**src/rtl/cpu_pkg.sv**
```systemverilog
// Shared CPU execute-stage definitions: shift direction codes, FSM states, latency.
package cpu_pkg;

    localparam int SHAMT_WIDTH_DEF = 5;
    localparam int SHIFT_LATENCY   = SHAMT_WIDTH_DEF;

    localparam logic DIR_SLL = 1'b0;
    localparam logic DIR_SRA = 1'b1;

    typedef enum logic {
        ST_IDLE  = 1'b0,
        ST_SHIFT = 1'b1
    } shift_state_t;

endpackage

```
**src/rtl/shift_stage_bidir.sv**
```systemverilog
// One fixed-distance shift stage: SLL zero-fills, SRA fills with the supplied sign bit.
module shift_stage_bidir
    import cpu_pkg::*;
#(
    parameter int DATA_WIDTH = 32,
    parameter int DIST       = 1
) (
    input  logic [DATA_WIDTH-1:0] in,
    input  logic                  enable,
    input  logic                  dir,
    input  logic                  fill,
    output logic [DATA_WIDTH-1:0] out
);

    always_comb begin
        out = in;
        if (enable) begin
            if (dir == DIR_SRA) begin
                out = {{DIST{fill}}, in[DATA_WIDTH-1:DIST]};
            end else begin
                out = {in[DATA_WIDTH-1-DIST:0], {DIST{1'b0}}};
            end
        end
    end

endmodule

```
**src/rtl/shift_unit_seq.sv**
```systemverilog
// Multicycle SLL/SRA shifter: one power-of-two stage per clock (16,8,4,2,1), start/ready handshake.
module shift_unit_seq
    import cpu_pkg::*;
#(
    parameter int DATA_WIDTH  = 32,
    parameter int SHAMT_WIDTH = SHAMT_WIDTH_DEF
) (
    input  logic                   clock,
    input  logic                   reset_n,
    input  logic                   ctrl_start,
    input  logic                   ctrl_dir,
    input  logic [SHAMT_WIDTH-1:0] ctrl_shiftamt,
    input  logic [DATA_WIDTH-1:0]  data_operandA,
    output logic [DATA_WIDTH-1:0]  data_result,
    output logic                   data_resultRDY,
    output logic                   busy
);

    localparam int CNT_W = $clog2(SHAMT_WIDTH + 1);

    shift_state_t           state, state_next;
    logic [CNT_W-1:0]       cnt;
    logic [DATA_WIDTH-1:0]  work;
    logic [SHAMT_WIDTH-1:0] shamt_q;
    logic                   dir_q;
    logic                   sign_q;
    logic                   cnt_last;
    logic                   accept;
    logic [DATA_WIDTH-1:0]  stage_out [SHAMT_WIDTH];
    logic [DATA_WIDTH-1:0]  sel_out;

    // Stage k handles distance 2^(SHAMT_WIDTH-1-k), gated by the matching shamt bit.
    for (genvar k = 0; k < SHAMT_WIDTH; k++) begin : g_stage
        shift_stage_bidir #(
            .DATA_WIDTH(DATA_WIDTH),
            .DIST      (1 << (SHAMT_WIDTH - 1 - k))
        ) u_stage (
            .in    (work),
            .enable(shamt_q[SHAMT_WIDTH-1-k]),
            .dir   (dir_q),
            .fill  (sign_q),
            .out   (stage_out[k])
        );
    end

    assign sel_out  = stage_out[cnt];
    assign cnt_last = (cnt == CNT_W'(SHAMT_WIDTH - 1));
    assign accept   = (state == ST_IDLE) && ctrl_start;
    assign busy     = (state == ST_SHIFT);

    always_ff @(posedge clock or negedge reset_n) begin
        if (!reset_n) begin
            state <= ST_IDLE;
        end else begin
            state <= state_next;
        end
    end

    always_comb begin
        state_next = state;
        case (state)
            ST_IDLE:  if (ctrl_start) state_next = ST_SHIFT;
            ST_SHIFT: if (cnt_last)   state_next = ST_IDLE;
            default:  state_next = ST_IDLE;
        endcase
    end

    always_ff @(posedge clock or negedge reset_n) begin
        if (!reset_n) begin
            cnt            <= '0;
            work           <= '0;
            shamt_q        <= '0;
            dir_q          <= DIR_SLL;
            sign_q         <= 1'b0;
            data_result    <= '0;
            data_resultRDY <= 1'b0;
        end else begin
            data_resultRDY <= 1'b0;
            if (accept) begin
                work    <= data_operandA;
                shamt_q <= ctrl_shiftamt;
                dir_q   <= ctrl_dir;
                sign_q  <= data_operandA[DATA_WIDTH-1];
                cnt     <= '0;
            end else if (state == ST_SHIFT) begin
                work <= sel_out;
                cnt  <= cnt + 1'b1;
                if (cnt_last) begin
                    data_result    <= sel_out;
                    data_resultRDY <= 1'b1;
                end
            end
        end
    end

endmodule

```
**config.mk**
```make
export PLATFORM = ihp-sg13g2
export DESIGN_NAME = shift_unit_seq
export DESIGN_NICKNAME = d
export VERILOG_FILES = /design/src/rtl/cpu_pkg.sv /design/src/rtl/shift_stage_bidir.sv /design/src/rtl/shift_unit_seq.sv
export SDC_FILE = /design/constraint.sdc
export NUM_CORES = 1
export LEC_CHECK = 0
export BUFFER_PORTS_ARGS = -buffer_cell sg13g2_buf_2
export CAP_MARGIN = 10
export CORE_ASPECT_RATIO = 1.75
export CORE_MARGIN = 20
export CORE_UTILIZATION = 66
export CTS_CLUSTER_DIAMETER = 200
export DETAILED_ROUTE_END_ITERATION = 16
export GPL_ROUTABILITY_DRIVEN = 0
export PLACE_DENSITY_LB_ADDON = 0.05
export RECOVER_POWER = 50
export SYNTH_ARGS = -nofsm -noshare
export SYNTH_HDL_FRONTEND = slang
export SYNTH_SLANG_ARGS = --single-unit
```
**constraint.sdc**
```tcl
create_clock -name clock -period 1.9 [get_ports clock]
set_clock_uncertainty 0.2 [all_clocks]
set_input_delay 0.475 -clock clock [delete_from_list [all_inputs] [get_ports clock]]
set_output_delay 0.475 -clock clock [all_outputs]
set_load 0.02 [all_outputs]
```
**ihp-sg13g2_excerpts/config.mk**
```make
# Some lines of ihp-sg13g2/config.mk
# The design's config.mk overrides what is set with ?=.
export DONT_USE_CELLS += \
sg13g2_lgcp_1 \
sg13g2_sighold \
sg13g2_slgcp_1 \
sg13g2_dfrbp_2
export MIN_ROUTING_LAYER    ?= Metal2
export MAX_ROUTING_LAYER    ?= Metal5
```
**ihp-sg13g2_excerpts/tech.lef**
```lef
# Some lines of ihp-sg13g2/lef/sg13g2_tech.lef
LAYER Metal2
  TYPE ROUTING ;
  DIRECTION VERTICAL ;
  PITCH 0.48 ;
  WIDTH 0.20 ;
END Metal2
LAYER Metal3
  TYPE ROUTING ;
  DIRECTION HORIZONTAL ;
  PITCH 0.42 ;
  WIDTH 0.20 ;
END Metal3
LAYER Metal4
  TYPE ROUTING ;
  DIRECTION VERTICAL ;
  PITCH 0.48 ;
  WIDTH 0.20 ;
END Metal4
LAYER Metal5
  TYPE ROUTING ;
  DIRECTION HORIZONTAL ;
  PITCH 0.42 ;
  WIDTH 0.20 ;
END Metal5
# Some lines of ihp-sg13g2/lef/sg13g2_stdcell.lef
SITE CoreSite
  CLASS CORE ;
  SIZE 0.48 BY 3.78 ;
END CoreSite
```
**ihp-sg13g2_excerpts/setRC.tcl**
```tcl
# Some lines of ihp-sg13g2/setRC.tcl
# kohm/um and pF/um, for estimates until the routed wires are extracted.
set_layer_rc -layer Metal2 -resistance 2.53519E-03 -capacitance 1.69121E-04
set_layer_rc -layer Metal3 -resistance 1.54329E-03 -capacitance 1.82832E-04
set_layer_rc -layer Metal4 -resistance 6.31424E-04 -capacitance 1.66454E-04
set_layer_rc -layer Metal5 -resistance 6.84051E-04 -capacitance 8.57431E-05
set_wire_rc -signal -resistance 2.07259E-03 -capacitance 1.73072E-04
set_wire_rc -clock -resistance 2.48603E-03 -capacitance 1.44812E-04
```
**ihp-sg13g2_excerpts/cells.lib**
```liberty
/* Parts of the Liberty data used for synthesis and timing (excerpt, values as in the source). It
   holds, for a selection of cell families, the type with the most total area after synthesis of run
   1. Some cells of the worst setup path after synthesis of run 1 are included. Some of that path's
   arcs have their delay table, with only the index points near the path's slews and loads. Where
   several tables fit an arc's edges, the slowest sets its delay; tables that set no delay on this
   path are left out. Everything else is left out. */
/* ihp-sg13g2/lib/sg13g2_stdcell_typ_1p20V_25C.lib */
library (sg13g2_stdcell_typ_1p20V_25C) {
  delay_model : table_lookup;
  capacitive_load_unit (1,pf);
  leakage_power_unit : "1pW";
  time_unit : "1ns";
  voltage_unit : "1V";
  input_threshold_pct_fall : 50;
  input_threshold_pct_rise : 50;
  nom_temperature : 25;
  nom_voltage : 1.2;
  output_threshold_pct_fall : 50;
  output_threshold_pct_rise : 50;
  slew_lower_threshold_pct_fall : 20;
  slew_lower_threshold_pct_rise : 20;
  slew_upper_threshold_pct_fall : 80;
  slew_upper_threshold_pct_rise : 80;
  operating_conditions (sg13g2_stdcell_typ_1p20V_25C) {
    process : 1;
    temperature : 25;
    voltage : 1.2;
  }
  lu_table_template (TIMING_DELAY_7x7ds1) {
    variable_1 : input_net_transition;
    variable_2 : total_output_net_capacitance;
  }
  cell (sg13g2_a21oi_1) {
    area : 9.072;
    cell_leakage_power : 114.477;
    pin (Y) {
      direction : "output";
      function : "!((A1*A2)+B1)";
    }
    pin (A1) {
      direction : "input";
      capacitance : 0.00301392;
    }
    pin (A2) {
      direction : "input";
      capacitance : 0.00304949;
    }
    pin (B1) {
      direction : "input";
      capacitance : 0.00287829;
    }
  }
  cell (sg13g2_buf_2) {
    area : 9.072;
    pin (X) {
      direction : "output";
      function : "A";
      timing () {
        related_pin : "A";
        timing_sense : positive_unate;
        timing_type : combinational;
        cell_rise (TIMING_DELAY_7x7ds1) {
          index_1 ("0.0186, 0.0966");
          index_2 ("0.001, 0.0468, 0.078");
          values ( \
            "0.0560683, 0.126202, 0.169967", \
            "0.0935084, 0.164723, 0.20844" \
          );
        }
      }
    }
    pin (A) {
      direction : "input";
      capacitance : 0.00261926;
    }
  }
  cell (sg13g2_dfrbpq_1) {
    area : 48.9888;
    cell_leakage_power : 510.516;
    pin (Q) {
      direction : "output";
      function : "IQ";
    }
    pin (CLK) {
      direction : "input";
      capacitance : 0.00276968;
    }
    pin (D) {
      direction : "input";
      capacitance : 0.00141962;
    }
    pin (RESET_B) {
      direction : "input";
      capacitance : 0.00508666;
    }
    ff (IQ,IQN) {
      clear : "RESET_B'";
      clocked_on : "CLK";
      next_state : "D";
    }
  }
  cell (sg13g2_mux2_1) {
    area : 18.144;
    pin (X) {
      direction : "output";
      function : "(!S*A0)+(S*A1)";
      timing () {
        related_pin : "S";
        timing_sense : negative_unate;
        timing_type : combinational;
        when : "(A0 * !A1)";
        cell_fall (TIMING_DELAY_7x7ds1) {
          index_1 ("0.0186, 0.0966, 0.174");
          index_2 ("0.001, 0.0234");
          values ( \
            "0.138607, 0.204684", \
            "0.171992, 0.237997", \
            "0.193266, 0.259153" \
          );
        }
      }
    }
    pin (A0) {
      direction : "input";
      capacitance : 0.00278055;
    }
    pin (A1) {
      direction : "input";
      capacitance : 0.00288461;
    }
    pin (S) {
      direction : "input";
      capacitance : 0.00505031;
    }
  }
  cell (sg13g2_nand3_1) {
    area : 9.072;
    cell_leakage_power : 87.1848;
    pin (Y) {
      direction : "output";
      function : "!(A*B*C)";
    }
    pin (A) {
      direction : "input";
      capacitance : 0.00287977;
    }
    pin (B) {
      direction : "input";
      capacitance : 0.00300949;
    }
    pin (C) {
      direction : "input";
      capacitance : 0.00297917;
    }
  }
  cell (sg13g2_nor2b_1) {
    area : 9.072;
    pin (Y) {
      direction : "output";
      function : "!(A+!B_N)";
      timing () {
        related_pin : "B_N";
        timing_sense : positive_unate;
        timing_type : combinational;
        cell_rise (TIMING_DELAY_7x7ds1) {
          index_1 ("0.0186, 0.0966");
          index_2 ("0.001, 0.0234, 0.039");
          values ( \
            "0.0718906, 0.203199, 0.292994", \
            "0.105429, 0.236985, 0.327056" \
          );
        }
      }
    }
    pin (A) {
      direction : "input";
      capacitance : 0.00292348;
    }
    pin (B_N) {
      direction : "input";
      capacitance : 0.00226593;
    }
  }
  cell (sg13g2_o21ai_1) {
    area : 9.072;
    cell_leakage_power : 126.64;
    pin (Y) {
      direction : "output";
      function : "!((A1+A2)*B1)";
    }
    pin (A1) {
      direction : "input";
      capacitance : 0.00337155;
    }
    pin (A2) {
      direction : "input";
      capacitance : 0.0033406;
    }
    pin (B1) {
      direction : "input";
      capacitance : 0.00320963;
    }
  }
}
```
# The excerpt's cells in the synthesized netlist of run 1
# synth_cell_usage
cell_type,count,area_um2
dfrbpq_1,76,3723.1
o21ai_1,134,1215.6
nand3_1,112,1016.1
a21oi_1,103,934.4
mux2_1,26,471.7
buf_2,50,453.6
nor2b_1,24,217.7
other types (32),430,4188.3
all cells,955,12220.6

# Worst setup path after synthesis of run 1, arc by arc
# No wires, ideal clock.
# synth_path_start
path_type,input to register
port_arrival_ns,0.4750
# synth_arcs
cell_type,pins,edges,in_slew_ns,load_cap_pF,arc_delay_ns,t_out_ns
buf_2,A -> X,rise -> rise,0.0000,0.0145,0.0677,0.5427
buf_2,A -> X,rise -> rise,0.0404,0.0329,0.1156,0.6583
nor2b_1,B_N -> Y,rise -> rise,0.0775,0.0078,0.1369,0.7952
buf_2,A -> X,rise -> rise,0.0877,0.0367,0.1446,0.9398
mux2_1,S -> X,rise -> fall,0.0854,0.0014,0.1685,1.1083
# synth_path_end
arrival_ns,1.1083
required_time_ns,1.5777
slack_ns,0.4694

==> results of run 1 <==
==> routing by layer <==
metal	track usage	up-vias	wire length, µm
Metal5	0	-	200
Metal1	-	3661	-
Metal2	0.3936	3721	15110
Metal4	0.05940	38	7037
Metal3	0.1960	870	13140
==> path summary, 6_finish.rpt <==
check / start / endpoint / slack (ns) / depth (start not counted)
setup / recovery: dir_q / work[3] / 0.25 / 8
hold reg to reg: data_result[16] / data_result[16] / 0.08 / 2
max in group asynchronous: reset_n / dir_q / 0.61 / 3
setup reg to reg: dir_q / work[3] / 0.25 / 8
min in group asynchronous: reset_n / work[24] / 0.26 / 1
hold / removal: data_result[16] / data_result[16] / 0.08 / 2
==> metrics by stage <==
step / util / hold WS (ns) / setup slack, ns / total power [µW] / std cells
4_1_cts: 0.7662 / 0.08896 / 0.3073 / 11460 / 1088
6_report: 0.7627 / 0.08451 / 0.2489 / 11640 / 1088
3_3_place_gp: 0.7228 / 0.07167 / 0.3524 / 9416 / 1067
3_5_place_dp: 0.7228 / 0.07611 / 0.3179 / 9579 / 1067
5_1_grt: 0.7627 / 0.09820 / 0.1589 / 12260 / 1088
2_1_floorplan: - / 0.1128 / 0.4694 / 7992 / 955
==> cells in the mapped netlist, types with 2 or more instances <==
library cell  number  area (µm²)
nor2_1            33       239.5
nand2b_2           4       58.06
nor3_2             3       48.99
nand2b_1          50       453.6
o21ai_1          134        1216
buf_2             50       453.6
nor2_2             3       32.66
inv_1             33       179.6
nand4_1            3       32.66
mux2_1            26       471.7
or3_1              6       76.20
nor4_2             2       43.55
buf_16             2       90.72
a221oi_1          13       188.7
nand2_1           89       645.9
a21oi_1          103       934.4
dfrbpq_1          76        3723
nand3_1          112        1016
nand2_2            6       65.32
buf_1             33       239.5
inv_2              3       21.77
inv_4              2       21.77
and3_1             8       101.6
nor2b_1           24       217.7
buf_4             18       261.3
nand3b_1           3       38.10
and2_1             5       45.36
nor4_1             8       87.09
a21o_1            20       254.0
and4_1             4       58.06
a22oi_1           31       336.3
buf_8              6       141.5
nor3_1            24       217.7
or2_1             13       117.9
==> power by group through the flow <==
stage	sequential (µW)	clock (µW)	combinational [µW]
3_3_place_gp	3680	0	5730
2_1_floorplan	3500	0	4490
3_5_place_dp	3710	0	5870
5_1_grt	3770	1920	6570
6_report	3720	1830	6090
4_1_cts	3700	1830	5930
==> final cells by class <==
class	count	area, µm²	area share
clock inverter	4	21.77	0.001606
sequential	76	3723	0.2746
inverter	38	221.4	0.01633
multi-input combinational	732	7089	0.5228
clock buffer	17	749.3	0.05527
timing repair buffer	221	1755	0.1294
==> kinds of logic after synthesis <==
logic type / count (synthesis)
and+or+nand+nor: 403
AOI/OAI and AO/OA: 301
buffers and inverters: 147
DFF: 76
muxes: 27
xor gates and xnor gates: 1
==> worst max-delay path, stage by stage, from the launching register on <==
cell	delay (ns)
dfrbpq_1	0.22
buf_1	0.16
buf_1	0.18
buf_1	0.16
nand2_1	0.14
nand2_1	0.07
o21ai_1	0.06
a221oi_1	0.20
a21o_1	0.15
==> registers in the layout, summed over array words and instances (netlist names) <==
| name | cells |
|---|---|
| shamt_q | 5 |
| data_result | 32 |
| sign_q | 1 |
| dir_q | 1 |
| work | 32 |
| data_resultRDY | 1 |
| cnt | 3 |
| busy | 1 |
==> metrics.md, run 1 <==
| Metric | Value |
|---|---|
| Post-Syn Nets | `996` |
| Hold buffers post-CTS | `0` |
| Sequential-to-total area share from yosys stat | `0.3047` |
| FP Rows | `46` |
| RSZ-0062 raised after global routing | `no` |
| Vias | `8290` |
| Cells resized by post-CTS repair | `0` |
| Post-synth cell types | `39` |
| Worst skew pair latency | `0.31 ns` |
| Setup TNS | `0 ns` |
| Post-DP HPWL | `27950 µm` |
| Failing checks | `fanout limit` |
| Mux cell area share after synthesis | `0.04172` |
| H-tree depth | `4` |
| CTS Buf Count | `17` |
| Clk slew on worst S/H paths | `0.03 ns` |
| Hold Vio Cnt, Final | `0` |
| WL/cell | `32.61 µm` |
| Clock tree from TritonCTS | `built` |
| Comb pwr share | `0.523` |
| Clock share of power | `0.157` |
| Ant diodes | `0` |
| IO Port Bufs | `74` |
| Via density | `7.619` |
| Post-CTS Setup Repair Bufs | `0` |
| Max cap viols | `0` |
| Compound-Gate Fraction of Synth Area | `0.2397` |
| DRT Pass-1 Iters | `5` |
| Slew Limit Fails | `0` |
| Max_slew headroom | `0.8524` |
| Number of global-route vias before repair | `7572` |
| Synthesis warning total | `1` |
| Crit path max fanout | `8` |
| Fillers | `866` |
| Sequential cell fraction of total power | `0.320` |
| Top FF cell, synth | `dfrbpq_1` |
| Global-route wire length before repair | `53790 µm` |
| Worst Setup End Kind | `flop` |
| Most common cell after layout, fill and taps aside | `buf_1` |
| Clock Sinks | `76` |
| Placed cell area | `0.01285 mm²` |
| Leakage | `0.3420 µW` |
| CP Data Arrival Time | `1.62 ns` |
| DRC Markers | `0` |
| Core area | `0.01778 mm²` |
| Die Width | `142.9 µm` |
| Cell Pwr Density | `858.3 mW/mm²` |
| Simple-Gate Fraction of Synth Area | `0.2974` |
| Die area | `0.03143 mm²` |
| I/O Pins | `75` |
| Max-fanout violation count | `1` |
| Max Buffers Root-to-Sink | `2` |
| Mean Syn Cell Area | `12.80 µm²` |
| Largest family of logic cells by synthesized area | `simple AND/OR/NAND/NOR gates` |
| Area growth syn-to-layout | `10.94%` |
| Total grt overflow | `0` |
| DR iter-0 viols | `1031` |
| Routed Antenna Nets | `0` |
| Final nets | `1127` |
| Largest net degree at the start of global routing | `17` |
| Worst Tran Pin Value | `0.3700 ns` |
| Tap Cells | `0` |
| XOR/XNOR share of the synthesized area | `0.001188` |
| Fin crit period | `1.651 ns` |
| Die height | `220.0 µm` |
| Post-route cell area | `0.01356 mm²` |
| Switch share | `0.4245` |
| Critical path required time | `1.86 ns` |
| Proportion of layout cells with a drive suffix above 1 | `0.09926` |
| Int Power | `6696 µW` |
| Post-Synthesis Cell Area | `0.01222 mm²` |
| Initial antenna violation count | `0` |
| Most frequent cells in the layout | `buf_1, o21ai_1, nand3_1, a21oi_1, nand2_1` |
| Root Buffer | `buf_8` |
| F_max | `605.7 MHz` |
| Syn Inst Count | `955` |
| Worst IR Drop VDD | `10.88 mV` |
| Register bit count reported by yosys | `76` |
| WL final | `35480 µm` |
| WS Path Type | `flop to flop` |
| Initial Util | `0.6875` |
| Status | `complete, but fails checks` |
| Hold Path Class | `flop to flop` |
| Critical Path Source Type | `flop` |
| Tcrit/Tclk final | `0.8690` |
| Overall Global Routing Usage | `0.1553` |
| Psw | `4940 µW` |
| # setup viols final | `0` |
(Power assumes the default switching activity.)
==> run 2: changes to the inputs <==
Settings changed: HOLD_SLACK_MARGIN set to 0.12.
==> run 2 against run 1 <==
The run still ends with fanout limit unresolved. Register-to-register slack is essentially flat. Setup slack lost 0.0019 ns. Hold slack gained 0.034 ns. First-iteration DRC count grew 4.8%. Flip-flop and latch count is the same. Non-clock buffer count grew 18. Power grew 1.8%. Wire length grew 1.8%. Sequential share of layout area shrank 0.58 points. Clock power is essentially flat. Utilization grew 1.7 points. Cell count grew 1.7%.
==> metrics.md, run 2 (same netlist as run 1, synthesis figures left out) <==
| Metric | Value |
|---|---|
| Failing checks | `fanout limit` |
| Die area | `0.03143 mm² (unchanged)` |
| Biggest regs | `data_result (32), work (32), shamt_q (5)` |
| Area growth syn-to-layout | `13.35%` |
| Slew Limit Fails | `0 (unchanged)` |
| Ant diodes | `0 (unchanged)` |
| Worst reg2reg setup slack | `0.25 ns (about the same)` |
| Cells resized by post-CTS repair | `0 (unchanged)` |
| Most common cell after layout, fill and taps aside | `buf_1` |
| Worst IR Drop VDD | `10.90 mV (+0.20%)` |
| Tap Cells | `0 (unchanged)` |
| Max Buffers Root-to-Sink | `2 (unchanged)` |
| FP Rows | `46 (unchanged)` |
| Hold buffers post-CTS | `18 (+18)` |
| Multi-input logic area | `0.007089 mm² (unchanged)` |
| Number of global-route vias before repair | `7667 (+1.3%)` |
| Metal2 wire length | `15660 µm (+3.7%)` |
| Core area | `0.01778 mm² (unchanged)` |
| Root Buffer | `buf_8` |
| Tcrit/Tclk final | `0.8700 (+0.0009953)` |
| Status | `complete, but fails checks` |
| Die Width | `142.9 µm (unchanged)` |
| Crit path max fanout | `8 (unchanged)` |
| Clock tree from TritonCTS | `built` |
| Initial Util | `0.6875 (unchanged)` |
| DRC Markers | `0 (unchanged)` |
| WL/cell | `32.67 µm (+0.18%)` |
| Initial antenna violation count | `0 (unchanged)` |
| IO Port Bufs | `74 (unchanged)` |
| Die height | `220.0 µm (unchanged)` |
| Largest net degree at the start of global routing | `17 (unchanged)` |
| Final nets | `1145 (+1.6%)` |
| Post-CTS Setup Repair Bufs | `0 (unchanged)` |
| Post-DP HPWL | `27950 µm (unchanged)` |
| DR iter-0 viols | `1081 (+4.8%)` |
| Worst Setup End Kind | `flop` |
| Clock Sinks | `76 (unchanged)` |
| Worst Tran Pin Value | `0.3523 ns (-0.01768 ns)` |
| Routed Antenna Nets | `0 (unchanged)` |
| CP Data Arrival Time | `1.62 ns (about the same)` |
| Hold slack | `0.1182 ns (+0.03371 ns)` |
| Metal4 routed WL | `6921 µm (-1.6%)` |
| Max cap viols | `0 (unchanged)` |
| Leakage | `0.3338 µW (-2.4%)` |
| F_max | `605.0 MHz (-0.11%)` |
| Hold Path Class | `flop to flop` |
| Total grt overflow | `0 (unchanged)` |
| Overall Power | `11850 µW (+1.8%)` |
| Max-fanout violation count | `1 (unchanged)` |
| Clk slew on worst S/H paths | `0.03 ns (about the same)` |
| Cell Pwr Density | `855.1 mW/mm² (-0.37%)` |
| Max_slew headroom | `0.8595 (+0.007050)` |
| Global-route wire length before repair | `54910 µm (+2.1%)` |
| Overall Global Routing Usage | `0.1585 (+0.003260)` |
| DRT Pass-1 Iters | `5 (unchanged)` |
| Setup TNS | `0 ns (unchanged)` |
| Placed cell area | `0.01285 mm² (unchanged)` |
| Critical Path Source Type | `flop` |
| Hold Vio Cnt, Final | `0 (unchanged)` |
| Most frequent cells in the layout | `buf_1, o21ai_1, nand3_1, a21oi_1, nand2_1` |
| WL final | `36130 µm (+1.8%)` |
| Post-route cell area | `0.01385 mm² (+2.2%)` |
| WS Path Type | `flop to flop` |
| Register Area | `0.003723 mm² (unchanged)` |
| Vias | `8468 (+2.1%)` |
| RSZ-0062 raised after global routing | `no` |
| CTS Buf Count | `17 (unchanged)` |
| Fin crit period | `1.653 ns (+0.001891 ns)` |
| # setup viols final | `0 (unchanged)` |
| H-tree depth | `4 (unchanged)` |
| Metal3 routed WL | `13380 µm (+1.8%)` |
| Critical path required time | `1.86 ns (about the same)` |
| I/O Pins | `75 (unchanged)` |
| Via density | `7.656 (+0.48%)` |
| Proportion of layout cells with a drive suffix above 1 | `0.09765 (-0.001616)` |
| Fillers | `830 (-4.2%)` |
| Worst skew pair latency | `0.31 ns (about the same)` |
## run 2: changes by cell type in the layout (fill, tap and decap cells not counted), sizes merged
| cell | before | now |
|---|---|---|
| dlygate4sd3 | 0 | 18 |
## run 2: path summary, 6_finish.rpt
kind,endpoint,startpoint,depth (start not counted)
worst max-delay path,work[3],dir_q,8
min in group asynchronous,work[24],reset_n,1
max in group asynchronous,dir_q,reset_n,3
worst min register to register,data_result[28],data_result[28],1
worst max register to register,work[3],dir_q,8
worst min-delay path,data_result[28],data_result[28],1
## run 2: critical path, cell delays in order, from the launching register on
cell,delay (ns)
dfrbpq_1,0.22
buf_1,0.16
buf_1,0.18
buf_1,0.16
nand2_1,0.14
nand2_1,0.07
o21ai_1,0.06
a221oi_1,0.20
a21o_1,0.15
## run 2: final cells by class
type | count | area share
flip-flops and latches | 76 | 0.2688
clock inverters | 4 | 0.001572
repair buffers | 239 | 0.1479
inverters | 38 | 0.01598
multi-input cells | 732 | 0.5117
clock buffers | 17 | 0.05409
## run 2: per-stage QoR
| stage | utilization | worst slack, ns | std cells |
|---|---|---|---|
| finish | 0.7792 | 0.2470 | 1106 |
| global route | 0.7792 | 0.1589 | 1106 |
| CTS | 0.7827 | 0.3073 | 1106 |
| detailed placement | 0.7228 | 0.3179 | 1067 |
| global placement | 0.7228 | 0.3524 | 1067 |
| floorplan | - | 0.4694 | 955 |
## run 2: power by group
part | switching [µW] | total (µW) | internal [µW]
Sequential | 537 | 3720 | 3180
Combinational | 3890 | 6300 | 2410
Clock | 562 | 1830 | 1270
Total | 4990 | 11800 | 6850
## run 2: layer usage
metal   vias up  part of all wire  GRT usage
Metal5        -            0.0049          0
Metal3      885              0.37     0.1995
Metal1     3695                 -          -
Metal2     3855              0.43     0.4057
Metal4       33              0.19    0.05750
==> run 3: changes to the inputs <==
Settings changed: CORE_MARGIN 20 to 25, SKIP_CTS_REPAIR_TIMING set to 1.
==> run 3 against run 2 <==
The flow still finishes with violations (fanout limit). Power is 0.59% lower. Hold slack worse by 0.012 ns. Utilization is 1.5 points lower. Via count is 1.5% lower. Combinational power is 2% lower. Setup slack worse by 0.035 ns. Non-clock buffer count is 5 lower. Wire length hardly changed. Sequential share of layout area hardly changed. Maximum frequency is 2.0% lower. Largest cell class unchanged.
==> metrics.md, run 3 (same netlist as run 1, synthesis figures left out) <==
| Metric | Value |
|---|---|
| Critical path required time | `1.88 ns (+0.02 ns)` |
| Initial antenna violation count | `0 (unchanged)` |
| Die Width | `152.9 µm (+7.0%)` |
| Vias | `8341 (-1.5%)` |
| Final Core Density | `0.7641 (-0.01518)` |
| Int Power | `6813 µW (-0.57%)` |
| Cell Pwr Density | `848.5 mW/mm² (-0.77%)` |
| WS Path Type | `flop to flop` |
| Die area | `0.03516 mm² (+12%)` |
| CP Data Arrival Time | `1.67 ns (+0.05 ns)` |
| Sequential cell fraction of total power | `0.318 (+0.004)` |
| Psw | `4961 µW (-0.62%)` |
| Worst Setup End Kind | `flop` |
| Kind of cell adding the most delay to the critical path | `simple AND/OR/NAND/NOR gates` |
| Bufs and invs on worst path | `3 (unchanged)` |
| # setup viols final | `0 (unchanged)` |
| Total grt overflow | `0 (unchanged)` |
| Final Worst Setup Slack | `0.2124 ns (-0.03458 ns)` |
| Worst IR Drop VDD | `14.23 mV (+31%)` |
| Tcrit/Tclk final | `0.8882 (+0.01820)` |
| Hold Vio Cnt, Final | `0 (unchanged)` |
| Leakage | `0.3543 µW (+6.1%)` |
| Worst skew pair latency | `0.31 ns (about the same)` |
| Switch share | `0.4213 (about the same)` |
| Fillers | `861 (+3.7%)` |
| Hold Path Class | `flop to flop` |
| Comb pwr share | `0.526 (-0.006)` |
| Most common cell after layout, fill and taps aside | `buf_1` |
| Core area | `0.01816 mm² (+2.2%)` |
| Status | `complete, but fails checks` |
| Most frequent cells in the layout | `buf_1, o21ai_1, nand3_1, a21oi_1, nand2_1` |
| Number of global-route vias before repair | `7677 (+0.13%)` |
| DRC Markers | `0 (unchanged)` |
| Setup TNS | `0 ns (unchanged)` |
| Overall Power | `11780 µW (-0.59%)` |
| Critical Path Source Type | `flop` |
| Clock share of power | `0.156 (+0.002)` |
| Fin crit period | `1.688 ns (+0.03458 ns)` |
| Largest net degree at the start of global routing | `17 (unchanged)` |
| CTS Buf Count | `17 (unchanged)` |
| Routed Antenna Nets | `0 (unchanged)` |
| Ant diodes | `0 (unchanged)` |
| FP Rows | `47 (+2.2%)` |
| Tap Cells | `0 (unchanged)` |
| WL final | `36150 µm (about the same)` |
| Max Buffers Root-to-Sink | `2 (unchanged)` |
| HP Start | `data_result[12]` |
| Final nets | `1140 (-0.44%)` |
| Proportion of layout cells with a drive suffix above 1 | `0.1108 (+0.01316)` |
| Worst path slowest cell | `dfrbpq_1` |
| I/O Pins | `75 (unchanged)` |
| Post-DP HPWL | `28310 µm (+1.3%)` |
| Initial Util | `0.6729 (-0.01463)` |
| DR iter-0 viols | `1055 (-2.4%)` |
| Max cap viols | `0 (unchanged)` |
| Overall Global Routing Usage | `0.1371 (-0.02144)` |
| Clock tree from TritonCTS | `built` |
| Failing checks | `fanout limit` |
| Worst Tran Pin Value | `0.3773 ns (+0.02500 ns)` |
| Slew Limit Fails | `0 (unchanged)` |
| Crit path max fanout | `8 (unchanged)` |
| CP peak stage delay | `0.24 ns (+0.02 ns)` |
| Biggest regs | `data_result (32), work (32), shamt_q (5)` |
| Root Buffer | `buf_8` |
| Worst r2r src | `dir_q` |
| Die height | `230.0 µm (+4.5%)` |
| Cells along the critical path | `buf_2 > buf_1 > buf_1 > nand2b_1 > nand3_1 > nand2b_1 > a21oi_1 > or4_1` |
| Max_slew headroom | `0.8495 (-0.009969)` |
| WL/cell | `32.83 µm (+0.49%)` |
| Clock Sinks | `76 (unchanged)` |
| Max-fanout violation count | `1 (unchanged)` |
| DRT Pass-1 Iters | `5 (unchanged)` |
| Via density | `7.576 (-1.1%)` |
| IO Port Bufs | `74 (unchanged)` |
| F_max | `592.6 MHz (-2.0%)` |
| Launch point of the worst path | `dir_q` |
| Global-route wire length before repair | `53880 µm (-1.9%)` |
| Clk slew on worst S/H paths | `0.03 ns (about the same)` |
| H-tree depth | `4 (unchanged)` |
| Place WS | `0.2583 ns (-0.05965 ns)` |
| Area growth syn-to-layout | `13.55%` |
| RSZ-0062 raised after global routing | `no` |
-- run 3: final cells by class --
class | instances | area, µm² | share of cell area
inverter | 38 | 221.4 | 0.01595
sequential | 76 | 3723 | 0.2683
timing repair buffer | 234 | 2074 | 0.1494
clock buffer | 17 | 749.3 | 0.05399
multi-input combinational | 732 | 7089 | 0.5108
clock inverter | 4 | 21.77 | 0.001569
-- run 3: worst min-delay path, cell delays in order (launching register included) --
cell	delay [ns]
dfrbpq_1	0.18
nand2_1	0.04
o21ai_1	0.05
-- run 3: worst paths after layout --
kind | endpoint | slack [ns] | depth (start not counted)
setup / recovery | work[7] | 0.21 | 8
hold / removal | data_result[12] | 0.11 | 2
setup reg to reg | work[7] | 0.21 | 8
hold reg to reg | data_result[12] | 0.11 | 2
max in group asynchronous | work[1] | 0.58 | 3
min in group asynchronous | work[8] | 0.33 | 1
-- run 3: stage by stage --
stage | area [µm²] | cells | hold WS [ns]
after floorplan | 12220 | 955 | 0.1128
after global placement | 12900 | 1063 | 0.07146
after detailed placement | 12900 | 1063 | 0.07655
after CTS | 13670 | 1084 | 0.08592
after global routing | 13880 | 1101 | 0.1232
final | 13880 | 1101 | 0.1062
-- run 3: power groups by stage --
stage,clock (µW),combinational (µW),sequential (µW)
3_3_place_gp,0,5720,3720
4_1_cts,1840,5920,3720
3_5_place_dp,0,5850,3740
2_1_floorplan,0,4490,3500
6_report,1830,6200,3740
5_1_grt,1920,6640,3790
-- run 3: per-layer routing --
layer | GRT usage | routed length [µm]
Metal2 | 0.3513 | 15800
Metal3 | 0.1776 | 13640
Metal4 | 0.04875 | 6556
Metal5 | 0 | 152
